--- config.mk ---
export PLATFORM = asap7
export DESIGN_NAME = hd_elastic_fifo
export DESIGN_NICKNAME = d
export VERILOG_FILES = /design/src/rtl/hd_elastic_fifo.sv
export SDC_FILE = /design/constraint.sdc
export NUM_CORES = 1
export LEC_CHECK = 0
export ABC_AREA = 1
export BUFFER_PORTS_ARGS = -buffer_cell BUFx2_ASAP7_75t_R
export CELL_PAD_IN_SITES_DETAIL_PLACEMENT = 0
export CELL_PAD_IN_SITES_GLOBAL_PLACEMENT = 1
export CORE_MARGIN = 3
export CORE_UTILIZATION = 35
export CORNER = BC
export CTS_BUF_LIST = BUFx8_ASAP7_75t_R
export DETAILED_ROUTE_END_ITERATION = 7
export GPL_TIMING_DRIVEN = 0
export PLACE_DENSITY_LB_ADDON = 0.1
export SLEW_MARGIN = 5
export SYNTH_ARGS = -nofsm -noshare
export SYNTH_HDL_FRONTEND = slang
export SYNTH_SLANG_ARGS = --single-unit
--- constraint.sdc ---
# times in ps, capacitances in fF
create_clock -name clk -period 440 [get_ports clk]
set_input_delay 22 -clock clk [delete_from_list [all_inputs] [get_ports clk]]
set_output_delay 22 -clock clk [all_outputs]
set_load 5 [all_outputs]
--- src/rtl/hd_elastic_fifo.sv ---
// ============================================================================
// hd_elastic_fifo
// ----------------------------------------------------------------------------
// Purpose:
//   Elastic valid/ready buffer holding up to DEPTH words in a circular store.
//   It accepts one word per cycle from upstream and presents one word per
//   cycle to downstream. Both flow-control outputs are decoded from the
//   registered occupancy only, so the block breaks every combinational path
//   between its two sides. It reports its occupancy and supports a
//   synchronous flush.
//
// Parameters:
//   DATA_WIDTH  payload width in bits (>= 1)
//   DEPTH       number of entries (power of two, >= 2)
//   AW / CW     derived pointer width and occupancy-count width
//
// Ports:
//   clk           in   clock; all state changes on the rising edge
//   rst           in   asynchronous, active-high reset
//   valid         in   upstream offers data_src this cycle
//   data_src      in   upstream payload
//   ready_output  out  block can accept a word this cycle
//   valid_output  out  data_dest holds a valid word for downstream
//   data_dest     out  head-of-buffer payload (0 while empty)
//   ready         in   downstream accepts the word on valid_output
//   flush         in   synchronous discard of every stored word
//   high_water    out  highest occupancy reached since reset
//                      (present only when HD_FIFO_HIGH_WATER_EN is defined)
//   count         out  current occupancy, 0..DEPTH
//
// Optional feature macro:
//   HD_FIFO_HIGH_WATER_EN  adds the high_water output and its register.
//
// Handshake semantics (both sides):
//   A transfer happens on a rising edge where the sender's valid and the
//   receiver's ready are both 1. After valid is raised, the sender holds it
//   and its payload stable until that transfer has happened. On the output
//   side this block keeps valid_output and data_dest stable while
//   valid_output = 1 and ready = 0. The ready input may toggle freely.
// ============================================================================
module hd_elastic_fifo #(
    parameter  int DATA_WIDTH = 32,
    parameter  int DEPTH      = 4,
    localparam int AW         = $clog2(DEPTH),
    localparam int CW         = $clog2(DEPTH + 1)
) (
    input  logic                  clk,
    input  logic                  rst,
    input  logic                  valid,
    input  logic [DATA_WIDTH-1:0] data_src,
    output logic                  ready_output,
    output logic                  valid_output,
    output logic [DATA_WIDTH-1:0] data_dest,
    input  logic                  ready,
    input  logic                  flush,
`ifdef HD_FIFO_HIGH_WATER_EN
    output logic [CW-1:0]         high_water,
`endif
    output logic [CW-1:0]         count
);

    // ------------------------------------------------------------------------
    // State
    // ------------------------------------------------------------------------
    logic [DATA_WIDTH-1:0] r_mem [DEPTH];
    logic [AW-1:0]         r_wr_ptr;
    logic [AW-1:0]         r_rd_ptr;
    logic [CW-1:0]         r_count;

    // ------------------------------------------------------------------------
    // Status decode (registered count only)
    // ------------------------------------------------------------------------
    logic w_full;
    logic w_empty;
    logic w_push;
    logic w_pop;
    logic w_store;
    logic [CW-1:0] w_count_next;

    assign w_full  = (r_count == CW'(DEPTH));
    assign w_empty = (r_count == '0);

    // ready_output drops while rst is high so that upstream never believes a
    // word was taken during reset.
    assign ready_output = !w_full && !rst;
    assign valid_output = !w_empty;

    assign w_push = valid && ready_output;
    assign w_pop  = valid_output && ready;

    // A flush still completes the upstream handshake; the word is just not
    // written, so the store enable excludes flush.
    assign w_store = w_push && !flush;

    // ------------------------------------------------------------------------
    // Next occupancy. Flush wins over any push or pop in the same cycle.
    // Full and empty are told apart by count, never by pointer compare.
    // ------------------------------------------------------------------------
    always_comb begin
        w_count_next = r_count;
        if (flush) begin
            w_count_next = '0;
        end else begin
            case ({w_push, w_pop})
                2'b10:   w_count_next = r_count + CW'(1);
                2'b01:   w_count_next = r_count - CW'(1);
                default: w_count_next = r_count;
            endcase
        end
    end

    // ------------------------------------------------------------------------
    // Pointers and occupancy. DEPTH is a power of two, so pointer increment
    // wraps DEPTH-1 -> 0 by plain overflow.
    // ------------------------------------------------------------------------
    always_ff @(posedge clk or posedge rst) begin
        if (rst) begin
            r_wr_ptr <= '0;
            r_rd_ptr <= '0;
            r_count  <= '0;
        end else if (flush) begin
            r_wr_ptr <= '0;
            r_rd_ptr <= '0;
            r_count  <= '0;
        end else begin
            if (w_push) begin
                r_wr_ptr <= r_wr_ptr + AW'(1);
            end
            if (w_pop) begin
                r_rd_ptr <= r_rd_ptr + AW'(1);
            end
            r_count <= w_count_next;
        end
    end

    // ------------------------------------------------------------------------
    // Storage: intentionally not reset.
    // ------------------------------------------------------------------------
    always_ff @(posedge clk) begin
        if (w_store) begin
            r_mem[r_wr_ptr] <= data_src;
        end
    end

    // Head word is gated by occupancy. The gate gives data_dest = 0 in reset
    // and while empty, and it hides the unreset storage contents. While
    // valid_output is 1 the gate is open and the head word is stable.
    assign data_dest = w_empty ? '0 : r_mem[r_rd_ptr];
    assign count     = r_count;

`ifdef HD_FIFO_HIGH_WATER_EN
    // ------------------------------------------------------------------------
    // High-water mark. This tracks the next occupancy, so a flush (next
    // count 0) can never lower it. Only reset clears it.
    // ------------------------------------------------------------------------
    logic [CW-1:0] r_high_water;

    always_ff @(posedge clk or posedge rst) begin
        if (rst) begin
            r_high_water <= '0;
        end else if (w_count_next > r_high_water) begin
            r_high_water <= w_count_next;
        end
    end

    assign high_water = r_high_water;
`endif

endmodule
# Yosys cells after proc, flatten, opt, wreduce, memory -nomap -nowiden
# Memory sizes are Yosys's and may differ from the RTL's.
# Cells that the tools add are included.
word_totals:
  ramBits: 128
  register_bits: 7
  memories: 1
  output_inout_bits: 37
  in_bits: 37
op_classes:
  n_mux: 9
  add_sub_neg: 4
  eq_ne: 3
  reduce_logical: 12
mem_list:
  columns: ["name", "words", "width", "rd", "rd_ports_with_merged_regs", "wr", "line_no", "text"]
  rows:
  - ["r_mem", 4, 32, 1, 0, 1, "65", "logic [DATA_WIDTH-1:0] r_mem [DEPTH];"]
ops:
  columns: ["operator", "count"]
  rows:
  - ["32-bit 2-to-1 mux", 1]
  - ["2-bit 2-to-1 mux", 4]
  - ["3-bit case mux with 2 select lines", 1]
  - ["2-bit by 1-bit adder with 2-bit output, second input constant", 2]
  - ["1-bit logical AND", 4]
  - ["1-bit zero test", 4]
  - ["2-bit nonzero test", 2]
  - ["3-bit by 1-bit adder with 3-bit output, second input constant", 1]
  - ["3-bit equality test, second input constant", 1]
  - ["3-bit zero test", 1]
  - ["3-bit 2-to-1 mux", 1]
  - ["3-bit nonzero test", 1]
  - ["3-bit by 1-bit subtractor with 3-bit output, second input constant", 1]
  - ["2-bit by 1-bit equality test with 1-bit output, second input constant", 1]
  - ["2-bit equality test, second input constant", 1]
  - ["1-bit 2-to-1 mux", 2]

# Longest topological paths before layout
# Gate-level depths: netlist of the first run.
logic_depth:
  word_depth: 7
  depth_mapped: 9

# Least setup slack after synthesis of the first run
# OpenSTA, ideal clock, no wires.
synth_timing:
  kind: "register -> register"
  from: "reg r_count[0], in the netlist count[0]"
  to: "mem r_mem[1][21]"
  n_path_buf: 2
  stages_incl_launch_ff: 10
  setup_time_ps: 15.0
  path_slack_ps: 234.6
  t_required_ps: 425.0
  arrival_ps: 190.4
  cell_sequence: "DFFASRHQNx1 NAND2x2 OAI21x1 NOR2x2 AND2x4 NAND2x2 BUFx6f BUFx6f NAND2x1 OA21x2"
synth_via:
  elab_chain_len: 7
synth_rtl:
  columns: ["element", "line_no", "text"]
  rows:
  - ["start, declared", "68", "logic [CW-1:0] r_count;"]
  - ["start signal, assigned", "132", "r_count <= w_count_next;"]
  - ["3-bit equality test", "80", "assign w_full = (r_count == CW'(DEPTH));"]
  - ["1-bit zero test", "85", "assign ready_output = !w_full && !rst;"]
  - ["1-bit logical AND", "85", null]
  - ["1-bit logical AND", "88", "assign w_push = valid && ready_output;"]
  - ["1-bit logical AND", "93", "assign w_store = w_push && !flush;"]
  - ["1-bit 2-to-1 mux", "140", "if (w_store) begin"]
  - ["1-bit 2-to-1 mux (not written as such)", "141", "r_mem[r_wr_ptr] <= data_src;"]
  - ["end, declared", "65", null]
# Every way passes these cells.

# Worst setup path in the final report of the first run
layout_timing:
  from: "reg r_count[0], in the netlist count[0]"
  to: "out data_dest[2]"
layout_via:
  elab_chain_len: 2
layout_rtl:
  columns: ["element", "line_no", "text"]
  rows:
  - ["3-bit zero test", "81", "assign w_empty = (r_count == '0);"]
  - ["32-bit 2-to-1 mux", "148", "assign data_dest = w_empty ? '0 : r_mem[r_rd_ptr];"]
  - ["end, declared", "53", "output logic [DATA_WIDTH-1:0] data_dest,"]
# Every way passes these cells.

==> results.py, run 1 <==
metrics = {
    "critical_path": {
        "cp_common_cell": "BUFx2",
        "slowest_delay_ps": 60,
        "critPathArrivalTime_ps": 242,
        "path_cells": "NAND2x2 -> NOR2x1 -> BUFx2 -> AOI21x1 -> BUFx2",
        "cp_top_family": "buffers and inverters",
        "criticalPathCategory": "reg2out",
        "path_max_fanout": 10,
        "critPathBufInv": 2,
        "worstPathRequired_ps": 418,
        "critPathLaunchType": "flop",
        "endpoint_kind": "output pin",
        "cpMaxStageDelayCell": "DFFASRHQNx1",
    },
    "routing": {
        "wl_m2_um": 942,
        "routed_via_density": 6.97,
        "dr_wl_m3_mm": 1.12,
        "ant_nets": 0,
        "routedWlPerCell_um": 2.50,
        "initialDrtViolationCount": 63,
        "num_vias": 6474,
        "drc": 0,
        "wirelength_mm": 2.32,
        "dr.pass1.iters": 4,
        "m4_length_um": 182,
    },
    "timing": {
        "period_minus_slack_ps": 264,
        "whs_ps": 2.76,
        "slew_violations": 0,
        "finalSetupTns_ps": 0,
        "skew_ps": 3.50,
        "hold_viol": 0,
        "tightest_slew_ps": 55.8,
        "rsz0062_at_grt": "false",
        "setup_violations": 0,
        "fin_crit_sh_pct": 60.1,
        "fmax_mhz": 3780,
        "max-slew-margin-rel_pct": 82.6,
    },
    "yosys": {
        "yosysWarnings": 1,
        "synth_cell_types": 21,
        "yosysSeqAreaShare_pct": 45.0,
        "syn_area_um2": 88.9,
        "yosys.area_share.simple_pct": 16.9,
        "synth-xor-area-share_pct": 0,
        "syn_inst": 661,
        "synth-compound-area-share_pct": 32.7,
        "synthArstFlopShare_pct": 5.19,
        "synth-main-ff-cell": "DFFHQNx1",
        "avgSynthCellArea_um2": 0.134,
        "yosys.area_share.adder_pct": 0,
        "synth_comb_area_leader": "compound AO/OA/AOI/OAI gates",
        "ys_seq_elements": 135,
    },
    "clock_network": {
        "cts_inserted_buffers": 17,
        "clock_latency_ps": 48,
        "cts_resized": 0,
        "ctsHtreeMaxLevel": 4,
        "cts.sinks": 135,
        "cts_tree": "done",
        "postCtsHoldBufs": 40,
        "cts.clk_slew.worst_paths_ps": 14,
        "cts_root_buf": "BUFx8",
        "post-cts-setup-buffer-count": 0,
        "cts_buffer_depth": 2,
    },
    "grt": {
        "grt_max_degree": 17,
        "overflow": 0,
        "grt_pass1_vias": 6214,
        "grt_pass1_wl_mm": 3.46,
        "gr-usage-all-layers_pct": 5.75,
    },
    "finish": {
        "drive_above_1_share_pct": 41.1,
        "fillers": 1299,
        "layout_common_cells": "BUFx2 (148), NAND2x1 (138), AO21x1 (131)",
        "n_antenna_cell": 0,
        "areaGrowthSynthToFinish_pct": 19.5,
        "fin_nets": 837,
        "final_common_cell": "BUFx2",
    },
    "floorplan": {
        "die_x_um": 21.9,
        "io_pins": 74,
        "row_count": 58,
        "core-area_um2": 249,
        "die-area_um2": 481,
        "die_h_um": 21.9,
        "start_util_pct": 35.7,
    },
    "place": {
        "port-buffer-count": 73,
        "dp_hpwl_mm": 1.61,
        "gp_congestion": 0.536,
    },
    "run": {
        "cap_violations": 0,
    },
    "outcome": {
        "outcome": "finished, final reports clean",
    },
    "power_and_ir_drop": {
        "pwr_density_cell_nw_per_um2": 18600,
        "p_leak_nw": 66.7,
        "ir_worst_vdd_uv": 5540,
    },
    "hold_path": {
        "min_path_type": "in2reg",
    },
}
[cell type report]
type	count	area, um2	area share [%]
Clock inverter	14	2.23	2.10
Timing Repair Buffer	114	8.31	7.83
Tie cell	7	0.306	0.288
Buffer	49	4.14	3.90
Clock buffer	18	3.15	2.97
Sequential cell	135	40.0	37.6
Inverter	14	0.642	0.604
Multi-Input combinational cell	462	44.1	41.5
Tap cell	116	3.38	3.19
[stage by stage]
| step | instances | utilization [%] | power, W | worst slack (ps) | instance area (um2) |
|---|---|---|---|---|---|
| after global placement | 856 | 39.4 | 0.00157 | 216 | 97.8 |
| after detailed placement | 856 | 39.4 | 0.00158 | 215 | 97.8 |
| final | 929 | 42.7 | 0.00198 | 176 | 106 |
| after global routing | 929 | 42.7 | 0.00205 | 162 | 106 |
| after floorplan | 667 | - | 0.00139 | 235 | 89.1 |
| after CTS | 928 | 42.7 | 0.00200 | 169 | 106 |
[worst register-to-register path: cells and delay by family (launching register included)]
family / cells / stage delay, ps
AOI/OAI and AO/OA: 2 / 29
DFF: 1 / 60
and+or+nand+nor: 4 / 72
buffers and inverters: 2 / 53
[report_power, final]
group / switching, W / internal, W
Clock: 0.000214 / 0.000208
Combinational: 0.000453 / 0.000377
Sequential: 0.0000785 / 0.000647
[cells in the mapped netlist (2+ instances only)]
library cell | n | area [um2]
AND2x2 | 2 | 0.175
BUFx2 | 34 | 2.48
NAND2x1 | 138 | 12.1
INVx2 | 2 | 0.117
AND3x1 | 5 | 0.437
NAND3x1 | 4 | 0.642
DFFASRHQNx1 | 7 | 2.65
OA21x2 | 128 | 13.1
DFFHQNx1 | 128 | 37.3
NOR2x1 | 8 | 0.700
AOI21x1 | 34 | 3.97
AO21x1 | 131 | 11.5
BUFx3 | 9 | 0.787
BUFx6f | 6 | 0.875
INVx1 | 12 | 0.525
OAI21x1 | 5 | 0.583
NAND2x2 | 4 | 0.583
[kinds of logic (layout without fill, tap and decap cells)]
kind of cell,Yosys count,after routing
AOI/OAI and AO/OA,298,298
buffers and inverters,63,209
DFF,135,135
other,1,7
and+or+nand+nor,164,164
[flip-flops by register name (all words and copies together) (netlist names)]
register / cells
count: 3
r_mem: 128
r_rd_ptr: 2
r_wr_ptr: 2
[worst paths after layout]
check,slack (ps),cells past startpoint,end,from
worst max-delay path,176,5,data_dest[2],count[0]
max in group asynchronous,393,6,r_rd_ptr[0],rst
min in group asynchronous,10,5,r_rd_ptr[1],rst
worst min register to register,45,2,r_mem[3][19],r_mem[3][19]
worst min-delay path,3,3,r_mem[2][30],data_src[30]
worst max register to register,218,8,r_mem[2][19],count[0]
[routing by layer]
layer / GRT usage, % / vias up
M7: 0 / -
M6: 0 / 2
M5: 1.50 / 2
M4: 2.39 / 70
M3: 11.7 / 288
M2: 12.3 / 3604
M1: - / 2508
(Power assumes the default switching activity.)
==> run 2: changes to the inputs <==
--- a/config.mk
+++ b/config.mk
@@ -5,7 +5,7 @@
 export SDC_FILE = /design/constraint.sdc
 export NUM_CORES = 1
 export LEC_CHECK = 0
-export ABC_AREA = 1
+export ABC_AREA = 0
 export BUFFER_PORTS_ARGS = -buffer_cell BUFx2_ASAP7_75t_R
 export CELL_PAD_IN_SITES_DETAIL_PLACEMENT = 0
 export CELL_PAD_IN_SITES_GLOBAL_PLACEMENT = 1
==> constraint.sdc (replaced) <==
# times in ps, capacitances in fF
create_clock -name clk -period 235 [get_ports clk]
set_input_delay 11.75 -clock clk [delete_from_list [all_inputs] [get_ports clk]]
set_output_delay 11.75 -clock clk [all_outputs]
set_load 5 [all_outputs]
==> results.py, run 2 <==
metrics = {
    "critical_path": {
        "path_max_fanout": 10,
        "cpMaxStageDelayCell": "DFFASRHQNx1",
        "critPathLaunchType": "flop",
        "criticalPathCategory": "reg2out",
        "worstPathRequired_ps": 223,
        "cp_common_cell": "BUFx6f",
        "r2r_slack_ps": 29,
        "endpoint_kind": "output pin",
        "reg2reg_to": "r_mem[1][6]",
        "rr_startpoint": "count[1]",
        "r2r_cells": 7,
        "path_cells": "BUFx3 -> BUFx6f -> BUFx6f -> NAND2x1 -> OA211x2 -> OA21x2 -> BUFx2",
        "slowest_delay_ps": 40,
        "critPathArrivalTime_ps": 220,
    },
    "finish": {
        "largest_register_ffs": 128,
        "areaGrowthSynthToFinish_pct": 17.6,
        "drive_above_1_share_pct": 49.0,
        "fin_nets": 993,
        "fin_area_um2": 119,
        "final_core_util_pct": 42.0,
        "regMostFlops": "r_mem",
        "final_common_cell": "BUFx2",
        "fillers": 1453,
        "n_antenna_cell": 0,
        "layout_common_cells": "BUFx2 (165), INVx1 (138), OA21x2 (130)",
    },
    "clock_network": {
        "cts.sinks": 135,
        "cts_buffer_depth": 2,
        "cts_inserted_buffers": 17,
        "ctsHtreeMaxLevel": 4,
        "cts_root_buf": "BUFx8",
        "clock_latency_ps": 49,
        "cts.clk_slew.worst_paths_ps": 13,
        "cts_tree": "done",
    },
    "run": {
        "cap_violations": 0,
    },
    "routing": {
        "dr_wl_m3_mm": 1.43,
        "m4_length_um": 321,
        "drc": 0,
        "routed_via_density": 7.71,
        "initialDrtViolationCount": 108,
        "wl_m2_mm": 1.27,
        "ant_nets": 0,
        "wirelength_mm": 3.11,
        "routedWlPerCell_um": 2.85,
        "num_vias": 8428,
        "dr.pass1.iters": 4,
    },
    "place": {
        "port-buffer-count": 73,
        "gp_congestion": 0.560,
        "dp_slack_ps": 30.0,
        "place_area_um2": 110,
        "dp_hpwl_mm": 2.15,
    },
    "floorplan": {
        "die_h_um": 23.0,
        "die_x_um": 23.0,
        "start_util_pct": 35.7,
        "row_count": 62,
        "io_pins": 74,
        "die-area_um2": 529,
        "core-area_um2": 284,
    },
    "timing": {
        "fin_ws_ps": 3.59,
        "hold_viol": 0,
        "max-slew-margin-rel_pct": 85.7,
        "fin_crit_sh_pct": 98.5,
        "tightest_slew_ps": 45.8,
        "slew_violations": 0,
        "rsz0062_at_grt": "true",
        "fmax_mhz": 4320,
        "whs_ps": 5.79,
        "setup_violations": 0,
        "period_minus_slack_ps": 231,
        "skew_ps": 3.38,
    },
    "yosys": {
        "yosysMostFrequentCell": "INVx1",
        "synth-main-ff-cell": "DFFHQNx1",
        "synth_top_area_share_pct": 36.9,
        "synth_cell_types": 31,
        "yosysWarnings": 1,
        "synth_area_leaders": "DFFHQNx1 (37%), OA21x2 (13%), OA211x2 (7.5%), OR5x1 (7.4%), NAND2x1 (6.0%)",
        "yosysSeqAreaShare_pct": 39.5,
        "syn_inst": 816,
        "synth_common_cells": "INVx1 (136), OA21x2 (130), DFFHQNx1 (128)",
        "synth_top_cell_by_area": "DFFHQNx1",
        "avgSynthCellArea_um2": 0.124,
        "syn_area_um2": 101,
        "ys_seq_elements": 135,
        "synthArstFlopShare_pct": 5.19,
    },
    "grt": {
        "gr-usage-all-layers_pct": 6.81,
        "grt_max_degree": 17,
        "overflow": 0,
        "grt_pass1_vias": 7615,
        "grt_pass1_wl_mm": 4.48,
    },
    "power_and_ir_drop": {
        "ir_worst_vdd_uv": 5240,
        "power_w": 0.00273,
        "p_leak_nw": 76.6,
        "pwr_density_cell_nw_per_um2": 22900,
    },
    "outcome": {
        "outcome": "finished, final reports clean",
    },
    "hold_path": {
        "min_path_type": "in2async",
    },
}
## run 2: worst max path at each step
| stage | startpoint | to | slack [ps] | cells after the start |
|---|---|---|---|---|
| 2_1_floorplan | count[1] | r_mem[1][0] | 48 | 7 |
| 3_3_place_gp | count[0] | r_mem[1][7] | 30 | 7 |
| 3_5_place_dp | count[0] | r_mem[1][7] | 30 | 7 |
| 4_1_cts | r_rd_ptr[0] | data_dest[17] | -1 | 6 |
| 5_1_grt | r_rd_ptr[0] | data_dest[29] | -0.4 | 7 |
| 6_report | r_rd_ptr[0] | data_dest[2] | 4 | 7 |
## run 2: timing repair
item                                    in CTS  in global routing
endpoints found under the hold margin       73                  0
resized for setup                           15                 25
endpoints found under the setup margin      32                 32
hold buffers                                39                  0
setup buffers                                1                  1
cloned                                       0                  1
## run 2: layout make-up
type | instances | area (um2) | share of cell area (%)
Sequential cell | 135 | 40.0 | 33.6
Tie cell | 7 | 0.306 | 0.257
Clock inverter | 12 | 0.948 | 0.796
Tap cell | 124 | 3.62 | 3.04
Inverter | 138 | 6.07 | 5.09
Timing Repair Buffer | 115 | 8.54 | 7.17
Clock buffer | 20 | 3.50 | 2.94
Buffer | 91 | 8.35 | 7.02
Multi-Input combinational cell | 451 | 47.8 | 40.1
## run 2: worst max-delay path, delay by kind of cell (launching register included)
family / cells / cell delay, ps
compound gates: 2 / 43
buf+inv: 4 / 71
flops: 1 / 40
simple gates: 1 / 8
## run 2: kinds of logic (layout without fill, tap and decap cells)
kind of cell,count (synthesis),in the layout,synth area share [%]
AND/OR/NAND/NOR,216,216,22.2
other,1,7,0.0432
XOR/XNOR,2,2,0.317
AO/OA/AOI/OAI,233,233,24.6
buffers and inverters,229,376,13.4
flip-flops,135,135,39.5
## run 2: report_power, final
group	switching [W]	internal, W	total [W]
Sequential	0.0000928	0.00116	0.00125
Combinational	0.000323	0.000370	0.000693
Clock	0.000371	0.000410	0.000781
Total	0.000787	0.00194	0.00273
## run 2: per-layer routing
layer / vias up / track usage, % / share of wire (%)
M7: - / 0 / 0
M2: 4627 / 15.8 / 41
M3: 562 / 13.2 / 46
M5: 0 / 1.60 / 2.7
M1: 3174 / - / -
M4: 65 / 2.51 / 10
M6: 0 / 0 / 0
## run 2: stage by stage
step                      setup TNS, ps  std cells
after detailed placement              0       1019
after global placement                0       1019
final                                 0       1093
after CTS                         -5.23       1091
after global routing             -0.755       1093
after floorplan                       0        822
==> run 3: changes to the inputs <==
--- a/config.mk
+++ b/config.mk
@@ -6,7 +6,6 @@
 export NUM_CORES = 1
 export LEC_CHECK = 0
 export ABC_AREA = 0
-export BUFFER_PORTS_ARGS = -buffer_cell BUFx2_ASAP7_75t_R
 export CELL_PAD_IN_SITES_DETAIL_PLACEMENT = 0
 export CELL_PAD_IN_SITES_GLOBAL_PLACEMENT = 1
 export CORE_MARGIN = 3
@@ -14,6 +13,7 @@
 export CORNER = BC
 export CTS_BUF_LIST = BUFx8_ASAP7_75t_R
 export DETAILED_ROUTE_END_ITERATION = 7
+export DONT_BUFFER_PORTS = 1
 export GPL_TIMING_DRIVEN = 0
 export PLACE_DENSITY_LB_ADDON = 0.1
 export SLEW_MARGIN = 5
==> results.py, run 3 (same netlist as run 2, synthesis figures left out) <==
metrics = {
    "routing": {
        "ant_nets": 0,
        "m4_length_um": 277,
        "dr.pass1.iters": 4,
        "num_vias": 8356,
        "wl_m2_mm": 1.30,
        "routed_via_density": 7.67,
        "wirelength_mm": 3.15,
        "routedWlPerCell_um": 2.89,
        "dr_wl_m3_mm": 1.49,
        "drc": 0,
        "initialDrtViolationCount": 244,
    },
    "grt": {
        "grt_pass1_vias": 7400,
        "grt_pass1_wl_mm": 4.53,
        "overflow": 0,
        "grt_max_degree": 17,
        "gr-usage-all-layers_pct": 6.95,
    },
    "clock_network": {
        "ctsHtreeMaxLevel": 4,
        "cts_root_buf": "BUFx8",
        "cts_inserted_buffers": 17,
        "cts.sinks": 135,
        "cts.clk_slew.worst_paths_ps": 14,
        "clock_latency_ps": 51,
        "cts_tree": "done",
        "cts_buffer_depth": 2,
    },
    "timing": {
        "period_minus_slack_ps": 227,
        "fmax_mhz": 4400,
        "finalSetupTns_ps": 0,
        "skew_ps": 4.47,
        "hold_viol": 0,
        "fin_ws_ps": 7.81,
        "slew_violations": 0,
        "rsz0062_at_grt": "false",
        "setup_violations": 0,
        "max-slew-margin-rel_pct": 85.9,
        "fin_crit_sh_pct": 96.7,
        "tightest_slew_ps": 45.2,
    },
    "finish": {
        "largest_register_ffs": 128,
        "n_antenna_cell": 0,
        "fin_nets": 989,
        "final_core_util_pct": 41.7,
        "areaGrowthSynthToFinish_pct": 16.8,
        "drive_above_1_share_pct": 49.0,
        "final_common_cell": "BUFx2",
        "layout_common_cells": "BUFx2 (173), INVx1 (136), OA21x2 (130)",
        "regMostFlops": "r_mem",
    },
    "critical_path": {
        "cpMaxStageDelayCell": "DFFASRHQNx1",
        "critPathLaunchType": "flop",
        "criticalPathCategory": "reg2out",
        "cp_top_family": "flip-flops",
        "critPathArrivalTime_ps": 215,
        "path_cells": "BUFx4f -> BUFx4f -> NAND2x1 -> OA211x2 -> OA21x2",
        "worstPathRequired_ps": 223,
        "path_max_fanout": 10,
        "slowest_delay_ps": 50,
        "critPathBufInv": 2,
        "endpoint_kind": "output pin",
        "cp_common_cell": "BUFx4f",
    },
    "power_and_ir_drop": {
        "p_leak_nw": 74.7,
        "ir_worst_vdd_uv": 5070,
        "pwr_density_cell_nw_per_um2": 23000,
    },
    "place": {
        "gp_congestion": 0.556,
        "dp_hpwl_mm": 2.18,
        "port-buffer-count": 0,
        "dp_slack_ps": 25.8,
    },
    "hold_path": {
        "min_path_type": "in2reg",
    },
    "outcome": {
        "outcome": "finished, final reports clean",
    },
    "floorplan": {
        "io_pins": 74,
        "die_h_um": 23.0,
        "start_util_pct": 35.7,
        "core-area_um2": 284,
        "row_count": 62,
        "die-area_um2": 529,
        "die_x_um": 23.0,
    },
    "run": {
        "cap_violations": 0,
    },
}
==> run 3: where the power goes <==
group          leakage [nW]  total (W)  switching (W)  internal [W]
Clock                  3.68   0.000782       0.000399      0.000383
Combinational          50.1   0.000679       0.000319      0.000359
Sequential             20.9    0.00125      0.0000938       0.00116
Total                  74.7    0.00272       0.000812       0.00190
==> run 3: metrics by stage <==
step | instance area [um2] | power, W | cells | hold slack [ps]
after global placement | 105 | 0.00190 | 946 | 8.97
after detailed placement | 105 | 0.00191 | 946 | 9.38
after global routing | 118 | 0.00279 | 1089 | 0.495
after CTS | 118 | 0.00272 | 1084 | 0.00211
final | 118 | 0.00272 | 1089 | 0.332
after floorplan | 102 | 0.00184 | 822 | 8.38
==> run 3: layout make-up <==
class,count,area (um2)
fill,1493,166
multi-input combinational,451,47.8
sequential,135,40.0
timing repair buffer,111,8.12
buffer,91,7.81
inverter,138,6.08
tap,124,3.62
clock buffer,18,3.15
clock inverter,14,1.46
tie,7,0.306
==> run 3: routing by layer <==
layer	share of wire (%)	track usage, %	vias to the layer above
M2	41	15.9	4629
M4	8.8	2.38	62
M5	2.4	1.49	0
M3	47	13.8	499
M7	0	0	-
M1	-	-	3166
M6	0	0	0
==> run 3: final timing paths <==
path / startpoint / to / slack [ps] / cells past startpoint
max: r_rd_ptr[0] / data_dest[4] / 8 / 5
min reg2reg: r_mem[1][5] / r_mem[1][5] / 46 / 2
min in group asynchronous: rst / count[1] / 3 / 5
max in group asynchronous: rst / r_wr_ptr[1] / 215 / 5
max reg2reg: count[1] / r_mem[0][22] / 23 / 8
min: flush / r_wr_ptr[1] / 0.3 / 3
==> run 3: repair_timing <==
action / in CTS / in global routing
setup buffers: 0 / 2
resized for setup: 6 / 10
endpoints found under the hold margin: 140 / 3
setup endpoints to repair: 32 / 32
hold buffers: 106 / 3
==> run 3: tightest hold or removal path: cells and delay by family <==
| family | cells | cell delay, ps |
|---|---|---|
| buf+inv | 1 | 10 |
| compound gates | 1 | 15 |
| simple gates | 1 | 24 |
